--- config.mk ---
export PLATFORM = ihp-sg13g2
export DESIGN_NAME = led_pwm_fader
export DESIGN_NICKNAME = d
export VERILOG_FILES = /design/src/rtl/led_pwm_pkg.sv /design/src/rtl/led_pwm_chan.sv /design/src/rtl/led_pwm_fader.sv
export SDC_FILE = /design/constraint.sdc
export NUM_CORES = 1
export LEC_CHECK = 0
export BUFFER_PORTS_ARGS = -buffer_cell sg13g2_buf_2
export CELL_PAD_IN_SITES_DETAIL_PLACEMENT = 1
export CELL_PAD_IN_SITES_GLOBAL_PLACEMENT = 2
export CORE_AREA = 20 20 158 161
export CTS_BUF_LIST = sg13g2_buf_8
export DETAILED_ROUTE_END_ITERATION = 12
export DIE_AREA = 0 0 178 181
export MAX_ROUTING_LAYER = Metal4
export PLACE_DENSITY = 0.86
export SYNTH_ARGS = -nofsm -noshare
export SYNTH_HDL_FRONTEND = slang
export SYNTH_SLANG_ARGS = --single-unit
--- constraint.sdc ---
create_clock -name FPGA_CLK -period 1.88 [get_ports FPGA_CLK]
set_clock_uncertainty 0.2 [all_clocks]
set_input_delay 0.188 -clock FPGA_CLK [delete_from_list [all_inputs] [get_ports FPGA_CLK]]
set_output_delay 0.188 -clock FPGA_CLK [all_outputs]
set_load 0.005 [all_outputs]
--- src/rtl/led_pwm_pkg.sv ---
// led_pwm_pkg: shared types and the level-field helper for the LED fader.
package led_pwm_pkg;
  typedef enum logic [1:0] {HOLD, UP, DOWN} fade_state_t;
  typedef enum logic {MODE_SD = 1'b0, MODE_CMP = 1'b1} pwm_mode_t;
  localparam int MAX_W = 8;
  function automatic logic [MAX_W-1:0] lvl_field(input logic [255:0] v, input int i, input int w);
    logic [255:0] s;
    s = v >> (i * w);
    return MAX_W'(s) & MAX_W'((1 << w) - 1);
  endfunction
endpackage

--- src/rtl/led_pwm_chan.sv ---
// led_pwm_chan: one channel - target register, fade FSM, sigma-delta accumulator and output mux.
module led_pwm_chan
  import led_pwm_pkg::*;
#(
  parameter int W = 4
) (
  input  logic         clk,
  input  logic         rst,
  input  logic         tick,
  input  logic [W-1:0] cnt,
  input  pwm_mode_t    mode,
  input  logic [W-1:0] level,
  output logic         led,
  output logic         busy
);
  logic [W-1:0] tgt_q, cur_q, cur_d;
  logic [W:0] acc_q, acc_d;
  fade_state_t state_q, state_d;
  logic led_q, led_d;
  always_comb begin
    state_d = cur_q == tgt_q ? HOLD : cur_q < tgt_q ? UP : DOWN;
    cur_d = !tick ? cur_q : state_d == UP ? cur_q + 1'b1 : state_d == DOWN ? cur_q - 1'b1 : cur_q;
    acc_d = {1'b0, acc_q[W-1:0]} + {1'b0, cur_q};
    // both modulators always run; mode only picks which bit reaches the pin
    led_d = mode == MODE_CMP ? cnt < cur_q : acc_d[W];
  end
  always_ff @(posedge clk) begin
    if (rst) begin
      tgt_q <= '0;
      cur_q <= '0;
      acc_q <= '0;
      state_q <= HOLD;
      led_q <= 1'b0;
    end else begin
      tgt_q <= level;
      cur_q <= cur_d;
      acc_q <= acc_d;
      state_q <= state_d;
      led_q <= led_d;
    end
  end
  assign led = led_q;
  assign busy = state_q != HOLD;
endmodule

--- src/rtl/led_pwm_fader.sv ---
// led_pwm_fader: multi-channel LED fader with shared prescaler, PWM counter and mode register.
module led_pwm_fader
  import led_pwm_pkg::*;
#(
  parameter int CH = 4,
  parameter int W = 4,
  parameter int FADE_DIV = 1024
) (
  input  logic            FPGA_CLK,
  input  logic            FPGA_RST,
  input  logic [CH*W-1:0] F_LEVEL,
  input  logic            F_MODE,
  output logic [CH-1:0]   F_LED,
  output logic [CH-1:0]   F_BUSY
);
  localparam int PW = FADE_DIV > 1 ? $clog2(FADE_DIV) : 1;
  logic [PW-1:0] pre_q, pre_d;
  logic [W-1:0] cnt_q, cnt_d;
  pwm_mode_t mode_q, mode_d;
  logic tick;
  always_comb begin
    tick = pre_q == PW'(FADE_DIV - 1);
    pre_d = tick ? '0 : pre_q + 1'b1;
    cnt_d = cnt_q + 1'b1;
    mode_d = pwm_mode_t'(F_MODE);
  end
  always_ff @(posedge FPGA_CLK) begin
    if (FPGA_RST) begin
      pre_q <= '0;
      cnt_q <= '0;
      mode_q <= MODE_SD;
    end else begin
      pre_q <= pre_d;
      cnt_q <= cnt_d;
      mode_q <= mode_d;
    end
  end
  for (genvar i = 0; i < CH; i++) begin : g_ch
    led_pwm_chan #(.W(W)) u_ch (
      .clk  (FPGA_CLK),
      .rst  (FPGA_RST),
      .tick (tick),
      .cnt  (cnt_q),
      .mode (mode_q),
      .level(W'(lvl_field(256'(F_LEVEL), i, W))),
      .led  (F_LED[i]),
      .busy (F_BUSY[i])
    );
  end
endmodule
--- ihp-sg13g2_excerpts/config.mk ---
# From ihp-sg13g2/config.mk (excerpt)
# A value set with ?= is a default, which the design's own settings replace.
export DONT_USE_CELLS += \
sg13g2_lgcp_1 \
sg13g2_sighold \
sg13g2_slgcp_1 \
sg13g2_dfrbp_2
export IO_PLACER_V ?= Metal2
export IO_PLACER_H ?= Metal3
export CORE_MARGIN ?= 17.5
export PLACE_DENSITY ?= 0.65
export MIN_ROUTING_LAYER    ?= Metal2
export MAX_ROUTING_LAYER    ?= Metal5
--- ihp-sg13g2_excerpts/tech.lef ---
# From ihp-sg13g2/lef/sg13g2_tech.lef (excerpt)
LAYER Metal1
  TYPE ROUTING ;
  DIRECTION HORIZONTAL ;
  PITCH 0.42 ;
  WIDTH 0.16 ;
END Metal1
LAYER Metal2
  TYPE ROUTING ;
  DIRECTION VERTICAL ;
  PITCH 0.48 ;
  WIDTH 0.20 ;
END Metal2
LAYER Metal3
  TYPE ROUTING ;
  DIRECTION HORIZONTAL ;
  PITCH 0.42 ;
  WIDTH 0.20 ;
END Metal3
LAYER Metal4
  TYPE ROUTING ;
  DIRECTION VERTICAL ;
  PITCH 0.48 ;
  WIDTH 0.20 ;
END Metal4
LAYER Metal5
  TYPE ROUTING ;
  DIRECTION HORIZONTAL ;
  PITCH 0.42 ;
  WIDTH 0.20 ;
END Metal5
# From ihp-sg13g2/lef/sg13g2_stdcell.lef (excerpt)
SITE CoreSite
  CLASS CORE ;
  SIZE 0.48 BY 3.78 ;
END CoreSite
--- ihp-sg13g2_excerpts/setRC.tcl ---
# From ihp-sg13g2/setRC.tcl (excerpt)
# kohm/um and pF/um, for estimates until the routed wires are extracted.
set_layer_rc -layer Metal2 -resistance 2.53519E-03 -capacitance 1.69121E-04
set_layer_rc -layer Metal3 -resistance 1.54329E-03 -capacitance 1.82832E-04
set_layer_rc -layer Metal4 -resistance 6.31424E-04 -capacitance 1.66454E-04
set_layer_rc -layer Metal5 -resistance 6.84051E-04 -capacitance 8.57431E-05
set_wire_rc -signal -resistance 2.07259E-03 -capacitance 1.73072E-04
set_wire_rc -clock -resistance 2.48603E-03 -capacitance 1.44812E-04
--- ihp-sg13g2_excerpts/cells.lib ---
/* An excerpt, not the whole library; the values are those that the flow read. It holds, for a
   selection of cell families, the type with the most total area after synthesis of run 1. It also
   covers part of the worst setup path after synthesis of run 1. Some of that path's arcs have their
   delay table, with only the index points near the path's slews and loads. The other tables are
   samples, cut to their first index points. Everything else is left out. */
/* ihp-sg13g2/lib/sg13g2_stdcell_typ_1p20V_25C.lib */
library (sg13g2_stdcell_typ_1p20V_25C) {
  delay_model : table_lookup;
  capacitive_load_unit (1,pf);
  leakage_power_unit : "1pW";
  time_unit : "1ns";
  voltage_unit : "1V";
  nom_temperature : 25;
  nom_voltage : 1.2;
  operating_conditions (sg13g2_stdcell_typ_1p20V_25C) {
    process : 1;
    temperature : 25;
    voltage : 1.2;
  }
  power_lut_template (POWER_7x7ds1) {
    variable_1 : input_transition_time;
    variable_2 : total_output_net_capacitance;
  }
  lu_table_template (TIMING_DELAY_7x7ds1) {
    variable_1 : input_net_transition;
    variable_2 : total_output_net_capacitance;
  }
  power_lut_template (passive_POWER_7x1ds1) {
    variable_1 : input_transition_time;
  }
  cell (sg13g2_and4_1) {
    area : 14.5152;
    pin (X) {
      direction : "output";
      function : "(A*B*C*D)";
      max_capacitance : 0.3;
      timing () {
        related_pin : "B";
        timing_sense : positive_unate;
        timing_type : combinational;
        cell_rise (TIMING_DELAY_7x7ds1) {
          index_1 ("0.0186, 0.0966");
          index_2 ("0.001, 0.0234, 0.039");
          values ( \
            "0.127583, 0.210797, 0.255763", \
            "0.157046, 0.240545, 0.285983" \
          );
        }
      }
    }
    pin (A) {
      direction : "input";
      capacitance : 0.00236977;
    }
    pin (B) {
      direction : "input";
      capacitance : 0.00249579;
    }
    pin (C) {
      direction : "input";
      capacitance : 0.00249119;
    }
    pin (D) {
      direction : "input";
      capacitance : 0.00249915;
    }
  }
  cell (sg13g2_buf_8) {
    area : 23.5872;
    pin (X) {
      direction : "output";
      function : "A";
      max_capacitance : 2.4;
      timing () {
        related_pin : "A";
        timing_sense : positive_unate;
        timing_type : combinational;
        cell_rise (TIMING_DELAY_7x7ds1) {
          index_1 ("0.0186, 0.0966");
          index_2 ("0.001, 0.1872, 0.312");
          values ( \
            "0.0558704, 0.128711, 0.172578", \
            "0.0936785, 0.167695, 0.211413" \
          );
        }
      }
    }
    pin (A) {
      direction : "input";
      capacitance : 0.00856578;
    }
  }
  cell (sg13g2_dfrbpq_1) {
    area : 48.9888;
    cell_leakage_power : 510.516;
    pin (Q) {
      direction : "output";
      function : "IQ";
      max_capacitance : 0.3;
      timing () {
        related_pin : "CLK";
        timing_sense : non_unate;
        timing_type : rising_edge;
        cell_rise (TIMING_DELAY_7x7ds1) {
          index_1 ("0.0186, 0.0966");
          index_2 ("0.001, 0.0234");
          values ( \
            "0.156312, 0.221556", \
            "0.193883, 0.259702" \
          );
        }
      }
    }
    pin (CLK) {
      direction : "input";
      capacitance : 0.00276968;
      internal_power () {
        rise_power (passive_POWER_7x1ds1) {
          index_1 ("0.0186, 0.0966");
          values ( \
            "0.0110468, 0.0106605" \
          );
        }
      }
    }
    pin (D) {
      direction : "input";
      capacitance : 0.00141962;
    }
    pin (RESET_B) {
      direction : "input";
      capacitance : 0.00508666;
    }
    ff (IQ,IQN) {
      clear : "RESET_B'";
      clocked_on : "CLK";
      next_state : "D";
    }
  }
  cell (sg13g2_mux2_1) {
    area : 18.144;
    cell_leakage_power : 246.339;
    pin (X) {
      direction : "output";
      function : "(!S*A0)+(S*A1)";
      max_capacitance : 0.3;
    }
    pin (A0) {
      direction : "input";
      capacitance : 0.00278055;
    }
    pin (A1) {
      direction : "input";
      capacitance : 0.00288461;
    }
    pin (S) {
      direction : "input";
      capacitance : 0.00505031;
    }
  }
  cell (sg13g2_nand2b_2) {
    area : 14.5152;
    pin (Y) {
      direction : "output";
      function : "!(!A_N*B)";
      max_capacitance : 0.6;
      timing () {
        related_pin : "B";
        timing_sense : negative_unate;
        timing_type : combinational;
        cell_fall (TIMING_DELAY_7x7ds1) {
          index_1 ("0.0186, 0.0966, 0.174");
          index_2 ("0.001, 0.0468");
          values ( \
            "0.0274965, 0.129096", \
            "0.0485484, 0.170376", \
            "0.0602434, 0.206255" \
          );
        }
      }
    }
    pin (A_N) {
      direction : "input";
      capacitance : 0.00219968;
    }
    pin (B) {
      direction : "input";
      capacitance : 0.00561566;
    }
  }
  cell (sg13g2_nor2_1) {
    area : 7.2576;
    cell_leakage_power : 82.9235;
    pin (Y) {
      direction : "output";
      function : "!(A+B)";
      max_capacitance : 0.3;
      internal_power () {
        related_pin : "B";
        rise_power (POWER_7x7ds1) {
          index_1 ("0.0186, 0.0966, 0.174");
          index_2 ("0.001, 0.0234");
          values ( \
            "0.00214703, 0.00254861", \
            "0.00206685, 0.00230515", \
            "0.00221496, 0.00228389" \
          );
        }
      }
    }
    pin (A) {
      direction : "input";
      capacitance : 0.00304068;
    }
    pin (B) {
      direction : "input";
      capacitance : 0.00291906;
    }
  }
  cell (sg13g2_nor4_1) {
    area : 10.8864;
    pin (Y) {
      direction : "output";
      function : "!(A+B+C+D)";
      max_capacitance : 0.3;
      timing () {
        related_pin : "D";
        timing_sense : negative_unate;
        timing_type : combinational;
        cell_rise (TIMING_DELAY_7x7ds1) {
          index_1 ("0.0186, 0.0966");
          index_2 ("0.001, 0.0234, 0.039");
          values ( \
            "0.0712824, 0.340684, 0.524092", \
            "0.0957404, 0.36616, 0.550425" \
          );
        }
      }
    }
    pin (A) {
      direction : "input";
      capacitance : 0.00298675;
    }
    pin (B) {
      direction : "input";
      capacitance : 0.003003;
    }
    pin (C) {
      direction : "input";
      capacitance : 0.00297233;
    }
    pin (D) {
      direction : "input";
      capacitance : 0.00283259;
    }
  }
  cell (sg13g2_o21ai_1) {
    area : 9.072;
    cell_leakage_power : 126.64;
    pin (Y) {
      direction : "output";
      function : "!((A1+A2)*B1)";
      max_capacitance : 0.3;
    }
    pin (A1) {
      direction : "input";
      capacitance : 0.00337155;
    }
    pin (A2) {
      direction : "input";
      capacitance : 0.0033406;
    }
    pin (B1) {
      direction : "input";
      capacitance : 0.00320963;
    }
  }
  cell (sg13g2_xnor2_1) {
    area : 14.5152;
    cell_leakage_power : 194.767;
    pin (Y) {
      direction : "output";
      function : "!(A^B)";
      max_capacitance : 0.3;
    }
    pin (A) {
      direction : "input";
      capacitance : 0.00562179;
    }
    pin (B) {
      direction : "input";
      capacitance : 0.00508831;
    }
  }
}
---- After elaboration in Yosys (flattened, before gate mapping) ----
Index checks and enable logic that the tools add are counted.
word-level totals
  input port bits ......................... 19
  register bits after elaboration ......... 75
  logic and storage cells ................. 91
cells by class
  add/sub/neg operators ................... 14
  mux-type cells .......................... 20
  reductions and logical operators ........ 13
  equality and inequality tests ........... 13
  $lt $le $gt $ge ......................... 8
operators with widths
  cell                     number
  $lt A4 B4 Y1             8
  $mux W4                  8
  $add A4 B1 Y4 const B    5
  $add A4 B4 Y5            4
  $eq A4 B4 Y1             4
  $mux W2                  8
  $reduce_bool A2 Y1       8
  $sub A4 B1 Y4 const B    4
  $add A10 B1 Y10 const B  1
  $eq A10 B10 Y1 const B   1
  $eq A2 B1 Y1 const B     4
  $eq A2 B2 Y1 const B     4
  $reduce_and A2 Y1        4
  $mux W1                  4
  $reduce_or A2 Y1         1

---- Depth between registers and ports, before layout ----
Gate-level depths: netlist of run 1.
  depth after elaboration ................. 6
  mapped depth ............................ 8

---- By module ----
A second synthesis of run 1 with hierarchy kept.
unflattened totals
  cells, all modules ...................... 500
  area total of the unflattened synthesis .. 7974.0 µm²
by module, submodules not included
  module         sequential area each (µm²)  cells an instance  instances  area an instance (µm²)
  led_pwm_chan   734.8                       109                4          1681.9
  led_pwm_fader  734.8                       64                 1          1246.5

---- Worst setup path before layout of run 1 ----
Ideal clock, no wire load.
  path type ............................... register to register
  start ................................... register pre_q[1]
  end ..................................... register g_ch[3].u_ch.cur_q[3]
  setup slack ............................. 0.411 ns
  arrival ................................. 1.148 ns
  path buffers ............................ 2
  setup time .............................. 0.122 ns
  cell stages (with the launch flop) ...... 9
  clock period less this slack ............ 1.469 ns
  path through ............................ dfrbpq_1 > and4_1 > buf_8 > and4_1 > buf_8 > nand2b_2 > nor4_1 > mux2_1 > mux2_1
between the ends
  longest elaborated chain between the ends .. 2
RTL lines
  what                                RTL line             source
  start, declared                     led_pwm_fader.sv:17  logic [PW-1:0] pre_q, pre_d;
  start signal, assigned              led_pwm_fader.sv:33  pre_q <= pre_d;
  $eq A10 B10 Y1                      led_pwm_fader.sv:22  tick = pre_q == PW'(FADE_DIV - 1);
  $reduce_and A2 Y1 (no source line)  n/a
  end signal, assigned                led_pwm_chan.sv:36   cur_q <= cur_d;
  end, declared                       led_pwm_chan.sv:16   logic [W-1:0] tgt_q, cur_q, cur_d;
No other way between the ends.
A chain may end at the register's enable or synchronous reset.

---- Final worst setup path of run 1 ----
  start ................................... register pre_q[0]
  end ..................................... register g_ch[0].u_ch.cur_q[3]
between the ends
  longest elaborated chain between the ends .. 2
RTL lines
  what                                RTL line
  $eq A10 B10 Y1                      led_pwm_fader.sv:22
  $reduce_and A2 Y1 (no source line)  n/a
  end signal, assigned                led_pwm_chan.sv:36
  end, declared                       led_pwm_chan.sv:16
No other way between the ends.

---- Use of the excerpt's cells after synthesis of run 1 ----
cells by type
  library cell                   number  area of all instances (µm²)
  dfrbpq_1                       75      3674.2
  nor2_1                         81      587.9
  xnor2_1                        31      450.0
  mux2_1                         19      344.7
  o21ai_1                        22      199.6
  buf_8                          6       141.5
  nor4_1                         7       76.2
  and4_1                         3       43.5
  nand2b_2                       3       43.5
  types not in the excerpt (23)  236     2271.4
  total                          483     7832.5

---- Worst setup path after synthesis of run 1, arc by arc ----
Ideal clock, no wire load.
launch
  path type ............................... register to register
  launch clock arrival .................... 0.0000 ns
arcs
  library cell  arc       transitions   input transition (ns)  load capacitance (pF)  cell delay (ns)
  dfrbpq_1      CLK to Q  rise to rise  0.0000                 0.0138                 0.1847
  and4_1        B to X    rise to rise  0.0665                 0.0087                 0.1744
  buf_8         A to X    rise to rise  0.0610                 0.0226                 0.0850
  and4_1        C to X    rise to rise  0.0267                 0.0087                 0.1673
  buf_8         A to X    rise to rise  0.0609                 0.0256                 0.0861
  nand2b_2      B to Y    rise to fall  0.0281                 0.0163                 0.0649
  nor4_1        D to Y    fall to rise  0.0633                 0.0029                 0.1085
  mux2_1        A1 to X   rise to rise  0.1162                 0.0051                 0.1263
  mux2_1        S to X    rise to fall  0.0434                 0.0014                 0.1505
at the end point
  arrival ................................. 1.1476 ns
  data required time ...................... 1.5582 ns
  setup slack ............................. 0.4106 ns

==> reports/qor.yml, run 1 <==
yosys:
  synth_top_cell_by_area: "dfrbpq_1"
  synth_simple_gate_area_share_pct: 23.1
  synth.yosys.warnings: 1
  synth_xor_area_share_pct: 10.7
  yosysSeqAreaShare_pct: 46.9
  synth_comb_area_leader: "simple AND/OR/NAND/NOR gates"
  synth_seq_cells: 75
  syn_area_mm2: 0.00783
  synth.top_cell.area_share_pct: 46.9
  synth-compound-area-share_pct: 7.64
  syn_area_per_cell_um2: 16.2
  muxShareOfSynthArea_pct: 4.40
  netlist_instances: 483
  synth.area.top_cells: "dfrbpq_1 47%, nor2_1 7.5%, xnor2_1 5.7%"
  ys_types: 32
timing:
  hold_slack_ps: 56.6
  setup_viol: 0
  tightest_slew_ps: 306
  fanout_violations: 1
  fin_crit_sh_pct: 92.2
  hold_violations: 0
  final.setup.tns_ps: 0
  slew_violations: 0
  grt_setup_unrepaired: "no"
  fin_crit_ps: 1730
  max_clock_freq_mhz: 577
  relSlewSlack_pct: 87.8
placement:
  portBuffers: 26
  place_inst: 568
  dp_hpwl_um: 9620
  gp_congestion: 0.594
clocking:
  cts-resized-gates: 0
  cts_tree: "built"
  ctsHoldBuffers: 17
  h-tree-depth: 4
  numCtsBuffers: 17
  ctsRootBufferMaster: "buf_8"
  clock_latency_ps: 230
  cts.path.max_buffers: 2
  cts_sinks: 75
  postCtsSetupRepairBufs: 0
  clk_pin_slew_ps: 30
global_routing:
  grt_max_degree: 17
  grt_pass1_vias: 3427
  overflow: 0
  grt_usage_pct: 7.87
  antenna_found_initial: 0
  grt_pass1_wl_um: 21200
cells_and_area:
  multi_input_comb_area_mm2: 0.00359
  instances_no_fill: 607
  seqCellArea_mm2: 0.00367
  fill_cells: 1314
  utilization_pct: 48.3
  final_nets: 623
  antenna_cells: 0
  final_layout_size_suffix_gt1_share_pct: 8.07
  area_delta_synth_final_pct: 15.7
setup_path:
  worst_ep_required_time_ps: 1790
  r2r_slack_ps: 150
  path_class: "flop to flop"
  worstPathArrival_ps: 1650
  start_kind: "flop"
  end_kind: "flop"
  crit_slowest_cell: "and4_1"
  max_stage_delay_ps: 340
  cp_cell_sequence: "and4_1 -> and4_1 -> nand2b_2 -> nor3_1 -> mux2_1 -> mux2_1"
  cp_max_fo: 7
power:
  p_leak_nw: 584
  vdd_drop_max_mv: 6.17
  comb_power_share_pct: 5.2
  pwr-share-clk_pct: 31.3
  swShare_pct: 15.5
  p_int_mw: 2.96
  pwr_density_cell_mw_per_mm2: 387
  power_frac_seq_pct: 63.5
  p_sw_mw: 0.542
  total_power_mw: 3.51
outcome:
  run_status: "complete, but fails checks"
  violations: "fanout limit"
routing:
  drtIter0Drc: 156
  via_count: 3211
  wirelength_um: 12900
  drc: 0
  drtAntennaViolNets: 0
  vias_per_cell: 5.29
  firstDrtPassIters: 4
  wl_per_cell_um: 21.2
hold_path:
  worstHoldPathType: "primary input to flop"
die:
  placementRows: 36
  initial_core_util_pct: 41.8
  io_pins: 27
  core_mm2: 0.0187
  die-area_mm2: 0.0322
  chipWidth_um: 178
  die_h_um: 181
  taps: 0
job:
  drv_cap: 0
synth_stat cells:
master          n
xnor2_1        31
nor2b_1        33
nand4_1         3
xor2_1         27
or3_1           3
nand2b_2        3
nor3_1         19
buf_4           4
a221oi_1        9
buf_8           6
or3_2           1
or2_1          11
nand3b_1        2
tiehi           1
a21o_1          3
nor4_2          1
dfrbpq_1       75
and2_1          6
buf_1          27
nand3_1         3
mux2_1         19
nor4_1          7
inv_1          19
dlygate4sd2_1   1
buf_2           5
a22oi_1         7
nand2_1        21
nor2_1         81
nand2b_1       13
a21oi_1        17
o21ai_1        22
and4_1          3
stage by stage:
stage / area, µm² / worst slack [ps]
after floorplan: 8370 / 411
after global placement: 8360 / 244
after detailed placement: 8360 / 159
after CTS: 9060 / 121
after global routing: 9060 / 23.3
final: 9060 / 147
layer usage:
metal,GRT usage (%),wire length [µm],vias to the layer above
Metal5,-,0,-
Metal4,0.0689,208,0
Metal3,7.90,4790,43
Metal2,15.6,7890,1360
Metal1,-,-,1808
cell families after synthesis:
kind of cell	after synthesis
AO/OA/AOI/OAI	58
XOR/XNOR	58
buffers and inverters	62
flip-flops	75
multiplexers	19
other	1
AND/OR/NAND/NOR	210
layout make-up:
class	instances	area share, %
sequential	75	40.5
multi-input combinational	345	39.6
timing repair buffer	71	7.93
tie	75	6.01
clock buffer	17	4.43
inverter	19	1.14
clock inverter	5	0.300
power groups by stage:
stage / combinational (mW) / clock, mW / sequential [mW]
after floorplan: 0.127 / 0 / 2.24
after global placement: 0.154 / 0 / 2.24
after detailed placement: 0.159 / 0 / 2.25
after CTS: 0.182 / 1.14 / 2.23
after global routing: 0.204 / 1.19 / 2.23
final: 0.182 / 1.10 / 2.23
final timing paths:
| check | startpoint | endpoint | cells after the start |
|---|---|---|---|
| worst max-delay path | pre_q[0] | g_ch[0].u_ch.cur_q[3] | 6 |
| worst min-delay path | FPGA_RST | cnt_q[0] | 3 |
| worst max register to register | pre_q[0] | g_ch[0].u_ch.cur_q[3] | 6 |
| worst min register to register | g_ch[0].u_ch.acc_q[0] | g_ch[0].u_ch.acc_q[0] | 2 |
sequential cells by signal, indices dropped and copies added, names as in the netlist:
name               count
g_ch.u_ch.tgt_q       16
mode_q                 1
g_ch.u_ch.led          4
g_ch.u_ch.acc_q       16
g_ch.u_ch.cur_q       16
cnt_q                  4
pre_q                 10
g_ch.u_ch.state_q      8
critical path: cells and delay by family (launching register included):
kind / cells / cell delay, ps
mux: 2 / 290
simple gates: 4 / 880
flops: 1 / 240
cell usage in the layout (no fill, tap or decap), types with 6 or more instances in the layout:
cell type / Yosys / final
dlygate4sd3_1: 0 / 17
o21ai_1: 22 / 22
buf_2: 5 / 27
mux2_1: 19 / 19
nor3_1: 19 / 19
or2_1: 11 / 11
buf_8: 6 / 17
buf_1: 27 / 27
a221oi_1: 9 / 9
xor2_1: 27 / 27
inv_1: 19 / 24
nand2b_1: 13 / 13
nor2_1: 81 / 81
dfrbpq_1: 75 / 75
nor2b_1: 33 / 33
and2_1: 6 / 6
a22oi_1: 7 / 7
a21oi_1: 17 / 17
xnor2_1: 31 / 31
nand2_1: 21 / 21
tiehi: 1 / 75
nor4_1: 7 / 7
(Power assumes the default switching activity.)
==> run 2, diff against run 1 <==
Settings changed: REMOVE_ABC_BUFFERS set to 1.
==> run 2 against run 1 <==
Hold slack better by 73 ps. Die area did not move. Critical path depth unchanged. Combinational power is essentially flat. Highest routed layer unchanged. Via count fell by 0.12%. Clock power hardly changed. The run still ends with fanout limit unresolved. Wire length fell by 0.58%. Largest power group unchanged. Power is essentially flat.
==> reports/qor.yml, run 2 (same netlist as run 1, synthesis figures left out) <==
global_routing:
  grt_pass1_vias: 3344  # -2.4%
  grt_max_degree: 17  # unchanged
  overflow: 0  # unchanged
  grt_pass1_wl_um: 20900  # -1.6%
  antenna_found_initial: 0  # unchanged
  grt_usage_pct: 7.81  # -0.068 points
routing:
  wirelength_um: 12800  # -0.58%
  drc: 0  # unchanged
  via_count: 3207  # -0.12%
  drtAntennaViolNets: 0  # unchanged
  drtIter0Drc: 141  # -9.6%
  wl_per_cell_um: 21.1  # -0.42%
  vias_per_cell: 5.29  # about the same
  firstDrtPassIters: 4  # unchanged
hold_path:
  hold-path-cell-count: 1  # -2
  worstHoldPathType: "flop to flop"
clocking:
  cts-resized-gates: 0  # unchanged
  h-tree-depth: 4  # unchanged
  clk_pin_slew_ps: 30  # about the same
  numCtsBuffers: 17  # unchanged
  ctsHoldBuffers: 18  # +1
  clock_latency_ps: 230  # about the same
  ctsRootBufferMaster: "buf_8"
  postCtsSetupRepairBufs: 0  # unchanged
  cts.path.max_buffers: 2  # unchanged
  cts_tree: "built"
  cts_sinks: 75  # unchanged
die:
  placementRows: 36  # unchanged
  initial_core_util_pct: 41.8  # unchanged
  die-area_mm2: 0.0322  # unchanged
  taps: 0  # unchanged
  die_h_um: 181  # unchanged
  chipWidth_um: 178  # unchanged
  core_mm2: 0.0187  # unchanged
  io_pins: 27  # unchanged
timing:
  fin_crit_sh_pct: 89.8  # -2.3 points
  hold_violations: 0  # unchanged
  slew_violations: 0  # unchanged
  final.setup.tns_ps: 0  # unchanged
  tightest_slew_ps: 305  # -1.85 ps
  relSlewSlack_pct: 87.9  # about the same
  setup_viol: 0  # unchanged
  max_clock_freq_mhz: 592  # +2.6%
  fanout_violations: 1  # unchanged
  fin_crit_ps: 1690  # -44.0 ps
  hold_slack_ps: 129  # +72.9 ps
  grt_setup_unrepaired: "no"
placement:
  dp_hpwl_um: 9910  # +3.0%
  placed_area_mm2: 0.00834  # -0.17%
  portBuffers: 26  # unchanged
  gp_congestion: 0.586  # -1.3%
setup_path:
  start_kind: "flop"
  r2r_cells: 6  # unchanged
  path_class: "flop to flop"
  cp_max_fo: 7  # unchanged
  worstPathArrival_ps: 1600  # -50 ps
  end_kind: "flop"
  worst_ep_required_time_ps: 1790  # about the same
cells_and_area:
  seqCellArea_mm2: 0.00367  # unchanged
  multi_input_comb_area_mm2: 0.00359  # unchanged
  utilization_pct: 48.3  # about the same
  final_layout_size_suffix_gt1_share_pct: 8.09  # +0.013 points
  final_nets: 622  # -0.16%
  design_area_mm2: 0.00906  # about the same
  layout_commonest_cell: "nor2_1"
  area_delta_synth_final_pct: 15.7  # about the same
  fill_cells: 1294  # -1.5%
  antenna_cells: 0  # unchanged
  final_cell_mix: "81 x nor2_1, 75 x dfrbpq_1, 75 x tiehi"
  reg_top3: "g_ch.u_ch.acc_q: 16 flops, g_ch.u_ch.cur_q: 16 flops, g_ch.u_ch.tgt_q: 16 flops"
outcome:
  violations: "fanout limit"
  run_status: "complete, but fails checks"
power:
  total_power_mw: 3.51  # about the same
  p_leak_nw: 591  # +1.1%
  pwr_density_cell_mw_per_mm2: 387  # about the same
  vdd_drop_max_mv: 4.37  # -29%
job:
  drv_cap: 0  # unchanged
-- run 2: per-stage QoR --
| step | setup WS (ps) | cells |
|---|---|---|
| 2_1_floorplan | 402 | 514 |
| 3_3_place_gp | 262 | 566 |
| 3_5_place_dp | 193 | 566 |
| 4_1_cts | 162 | 606 |
| 5_1_grt | 62.5 | 606 |
| 6_report | 191 | 606 |
-- run 2: power breakdown --
| part | internal (mW) | switching (mW) |
|---|---|---|
| registers | 2.21 | 0.0217 |
| clock network | 0.665 | 0.431 |
| logic | 0.0951 | 0.0888 |
-- run 2: critical path, cell delays in order, from the launching register on --
cell and delay (ps):
dfrbpq_1 220, and4_1 260, and4_1 330, nand2b_2 140, nor4_1 140, mux2_1 140, mux2_1 150
-- run 2: area by class of cell --
cell class,instances,share of cell area [%]
flip-flops and latches,75,40.5
repair buffers,70,7.95
multi-input cells,345,39.6
clock inverters,5,0.300
tie cells,75,6.01
clock buffers,17,4.42
inverters,19,1.14
-- run 2: layer usage --
| metal | vias up | global-route usage (%) | wire length (µm) |
|---|---|---|---|
| Metal5 | - | - | 0 |
| Metal4 | 0 | 0.0826 | 148 |
| Metal3 | 28 | 7.66 | 4730 |
| Metal2 | 1364 | 15.7 | 7940 |
| Metal1 | 1815 | - | - |
-- run 2: worst paths after layout --
check | endpoint | slack, ps | startpoint
worst min-delay path | pre_q[0] | 130 | pre_q[0]
worst min register to register | pre_q[0] | 130 | pre_q[0]
worst max-delay path | g_ch[2].u_ch.cur_q[3] | 190 | pre_q[1]
worst max register to register | g_ch[2].u_ch.cur_q[3] | 190 | pre_q[1]
==> run 3, diff against run 2 <==
Settings changed: PLACE_DENSITY 0.86 to not set, PLACE_DENSITY_LB_ADDON set to 0.1, SETUP_SLACK_MARGIN set to 0.4.
==> run 3 against run 2 <==
Register-to-register slack gained 170 ps. Sequential power about the same. Critical path type unchanged. Critical endpoint is now g_ch[2].u_ch.cur_q[1]. Non-clock buffer count increased by 29. Clock power hardly changed. First-iteration DRC count increased by 13%. Cell count rose by 4.8%. Sequential share of layout area is 1.4 points lower. Wire length rose by 3.3%. Final area is 4.1% higher. Combinational power up 7%. Utilization increased by 2.0 points. Die area stayed put. The run still ends with fanout limit unresolved.
==> reports/qor.yml, run 3 (same netlist as run 1, synthesis figures left out) <==
placement:
  placed_area_mm2: 0.00836  # +0.17%
  portBuffers: 26  # unchanged
  dp_hpwl_um: 9420  # -5.0%
  gp_congestion: 0.596  # +1.6%
routing:
  drc: 0  # unchanged
  wirelength_um: 13200  # +3.3%
  drtAntennaViolNets: 0  # unchanged
  wl_per_cell_um: 20.9  # -1.4%
  drtIter0Drc: 159  # +13%
  via_count: 3276  # +2.2%
  vias_per_cell: 5.16  # -2.5%
  firstDrtPassIters: 4  # unchanged
timing:
  tightest_slew_ps: 214  # -90.9 ps
  fanout_violations: 1  # unchanged
  slew_violations: 0  # unchanged
  grt_setup_unrepaired: "yes"
  fin_crit_ps: 1520  # -167 ps
  hold_violations: 0  # unchanged
  relSlewSlack_pct: 91.5  # +3.6 points
  fin_crit_sh_pct: 80.9  # -8.9 points
  max_clock_freq_mhz: 657  # +11%
  setup_viol: 0  # unchanged
  final.setup.tns_ps: 0  # unchanged
cells_and_area:
  design_area_mm2: 0.00944  # +4.1%
  final_cell_mix: "80 x nor2_1, 75 x tiehi, 63 x dfrbpq_1"
  area_delta_synth_final_pct: 20.5
  final_layout_size_suffix_gt1_share_pct: 12.9  # +4.8 points
  layout_commonest_cell: "nor2_1"
  utilization_pct: 50.3  # +2.0 points
  reg_top3: "g_ch.u_ch.acc_q: 16 flops, g_ch.u_ch.cur_q: 16 flops, g_ch.u_ch.tgt_q: 16 flops"
  final_nets: 651  # +4.7%
  antenna_cells: 0  # unchanged
die:
  chipWidth_um: 178  # unchanged
  core_mm2: 0.0187  # unchanged
  placementRows: 36  # unchanged
  die_h_um: 181  # unchanged
  io_pins: 27  # unchanged
  taps: 0  # unchanged
  initial_core_util_pct: 41.8  # unchanged
  die-area_mm2: 0.0322  # unchanged
clocking:
  cts_sinks: 75  # unchanged
  numCtsBuffers: 17  # unchanged
  h-tree-depth: 4  # unchanged
  cts.path.max_buffers: 2  # unchanged
  clk_pin_slew_ps: 30  # about the same
  ctsRootBufferMaster: "buf_8"
  clock_latency_ps: 230  # about the same
  cts_tree: "built"
setup_path:
  cp_cell_sequence: "and4_2 -> and4_2 -> buf_8 -> nand2b_2 -> or2_1 -> mux2_1 -> mux2_1"
  end_kind: "flop"
  crit_buf_inv: 1  # +1
  cp_max_fo: 6  # -1
  start_kind: "flop"
  worstPathArrival_ps: 1430  # -170 ps
  path_class: "flop to flop"
  r2r_slack_ps: 360  # +170 ps
  max_stage_delay_ps: 240  # -90 ps
  worst_ep_required_time_ps: 1790  # about the same
  path_delay_family: "simple AND/OR/NAND/NOR gates"
  crit_slowest_cell: "and4_2"
global_routing:
  grt_max_degree: 17  # unchanged
  antenna_found_initial: 0  # unchanged
  grt_usage_pct: 7.91  # +0.11 points
  use_metal2_pct: 15.7  # about the same
  grt_use_metal3_pct: 7.98  # +0.33 points
  grt_pass1_vias: 3414  # +2.1%
  grt_pass1_wl_um: 21300  # +1.9%
  overflow: 0  # unchanged
  use_metal4_pct: 0  # -0.083 points
  grt_busiest_layer: "Metal2"
hold_path:
  worstHoldPathType: "flop to flop"
outcome:
  run_status: "complete, but fails checks"
  violations: "fanout limit"
power:
  p_leak_nw: 572  # -3.2%
  vdd_drop_max_mv: 3.09  # -29%
  pwr_density_cell_mw_per_mm2: 374  # -3.4%
job:
  drv_cap: 0  # unchanged
run 3: metal layers:
metal | routed length, µm | share of wire [%]
Metal2 | 8370 | 63
Metal5 | 0 | 0
Metal3 | 4830 | 36
Metal4 | 47 | 0.35
run 3: worst paths after layout:
check | start | endpoint | depth (start not counted)
max reg2reg | pre_q[1] | g_ch[2].u_ch.cur_q[1] | 7
max | pre_q[1] | g_ch[2].u_ch.cur_q[1] | 7
min | pre_q[0] | pre_q[0] | 1
min reg2reg | pre_q[0] | pre_q[0] | 1
run 3: worst reg2reg max path: stages, from the launching register on:
cell      delay, ps
dfrbpq_2        200
and4_2          190
and4_2          240
buf_8           100
nand2b_2        100
or2_1           140
mux2_1          120
mux2_1          130
run 3: area by class of cell:
class                           instances  area (µm²)
Fill cell                            1289        9310
Multi-Input combinational cell        345        3700
Sequential cell                        75        3700
Timing Repair Buffer                   99         965
Tie cell                               75         544
Clock buffer                           17         401
Inverter                               19         103
Clock inverter                          5        27.2
run 3: timing repair:
action,in CTS,in global routing
setup buffers,9,18
pin swaps,5,7
endpoints found under the setup margin,16,14
resized for setup,12,21
gates cloned,0,0
endpoints found under the hold margin,20,0
hold buffers,18,0
run 3: power by group:
part / switching [mW] / internal (mW)
registers: 0.0208 / 2.21
logic: 0.0927 / 0.103
clock network: 0.437 / 0.665
total: 0.551 / 2.98
run 3: stage by stage:
stage	power (mW)	std cells	setup WS [ps]	hold WS [ps]
2_1_floorplan	2.34	514	402	40.7
3_3_place_gp	2.40	568	258	96.0
3_5_place_dp	2.41	568	197	116
4_1_cts	3.56	617	377	92.2
5_1_grt	3.66	635	290	87.3
6_report	3.53	635	359	81.3
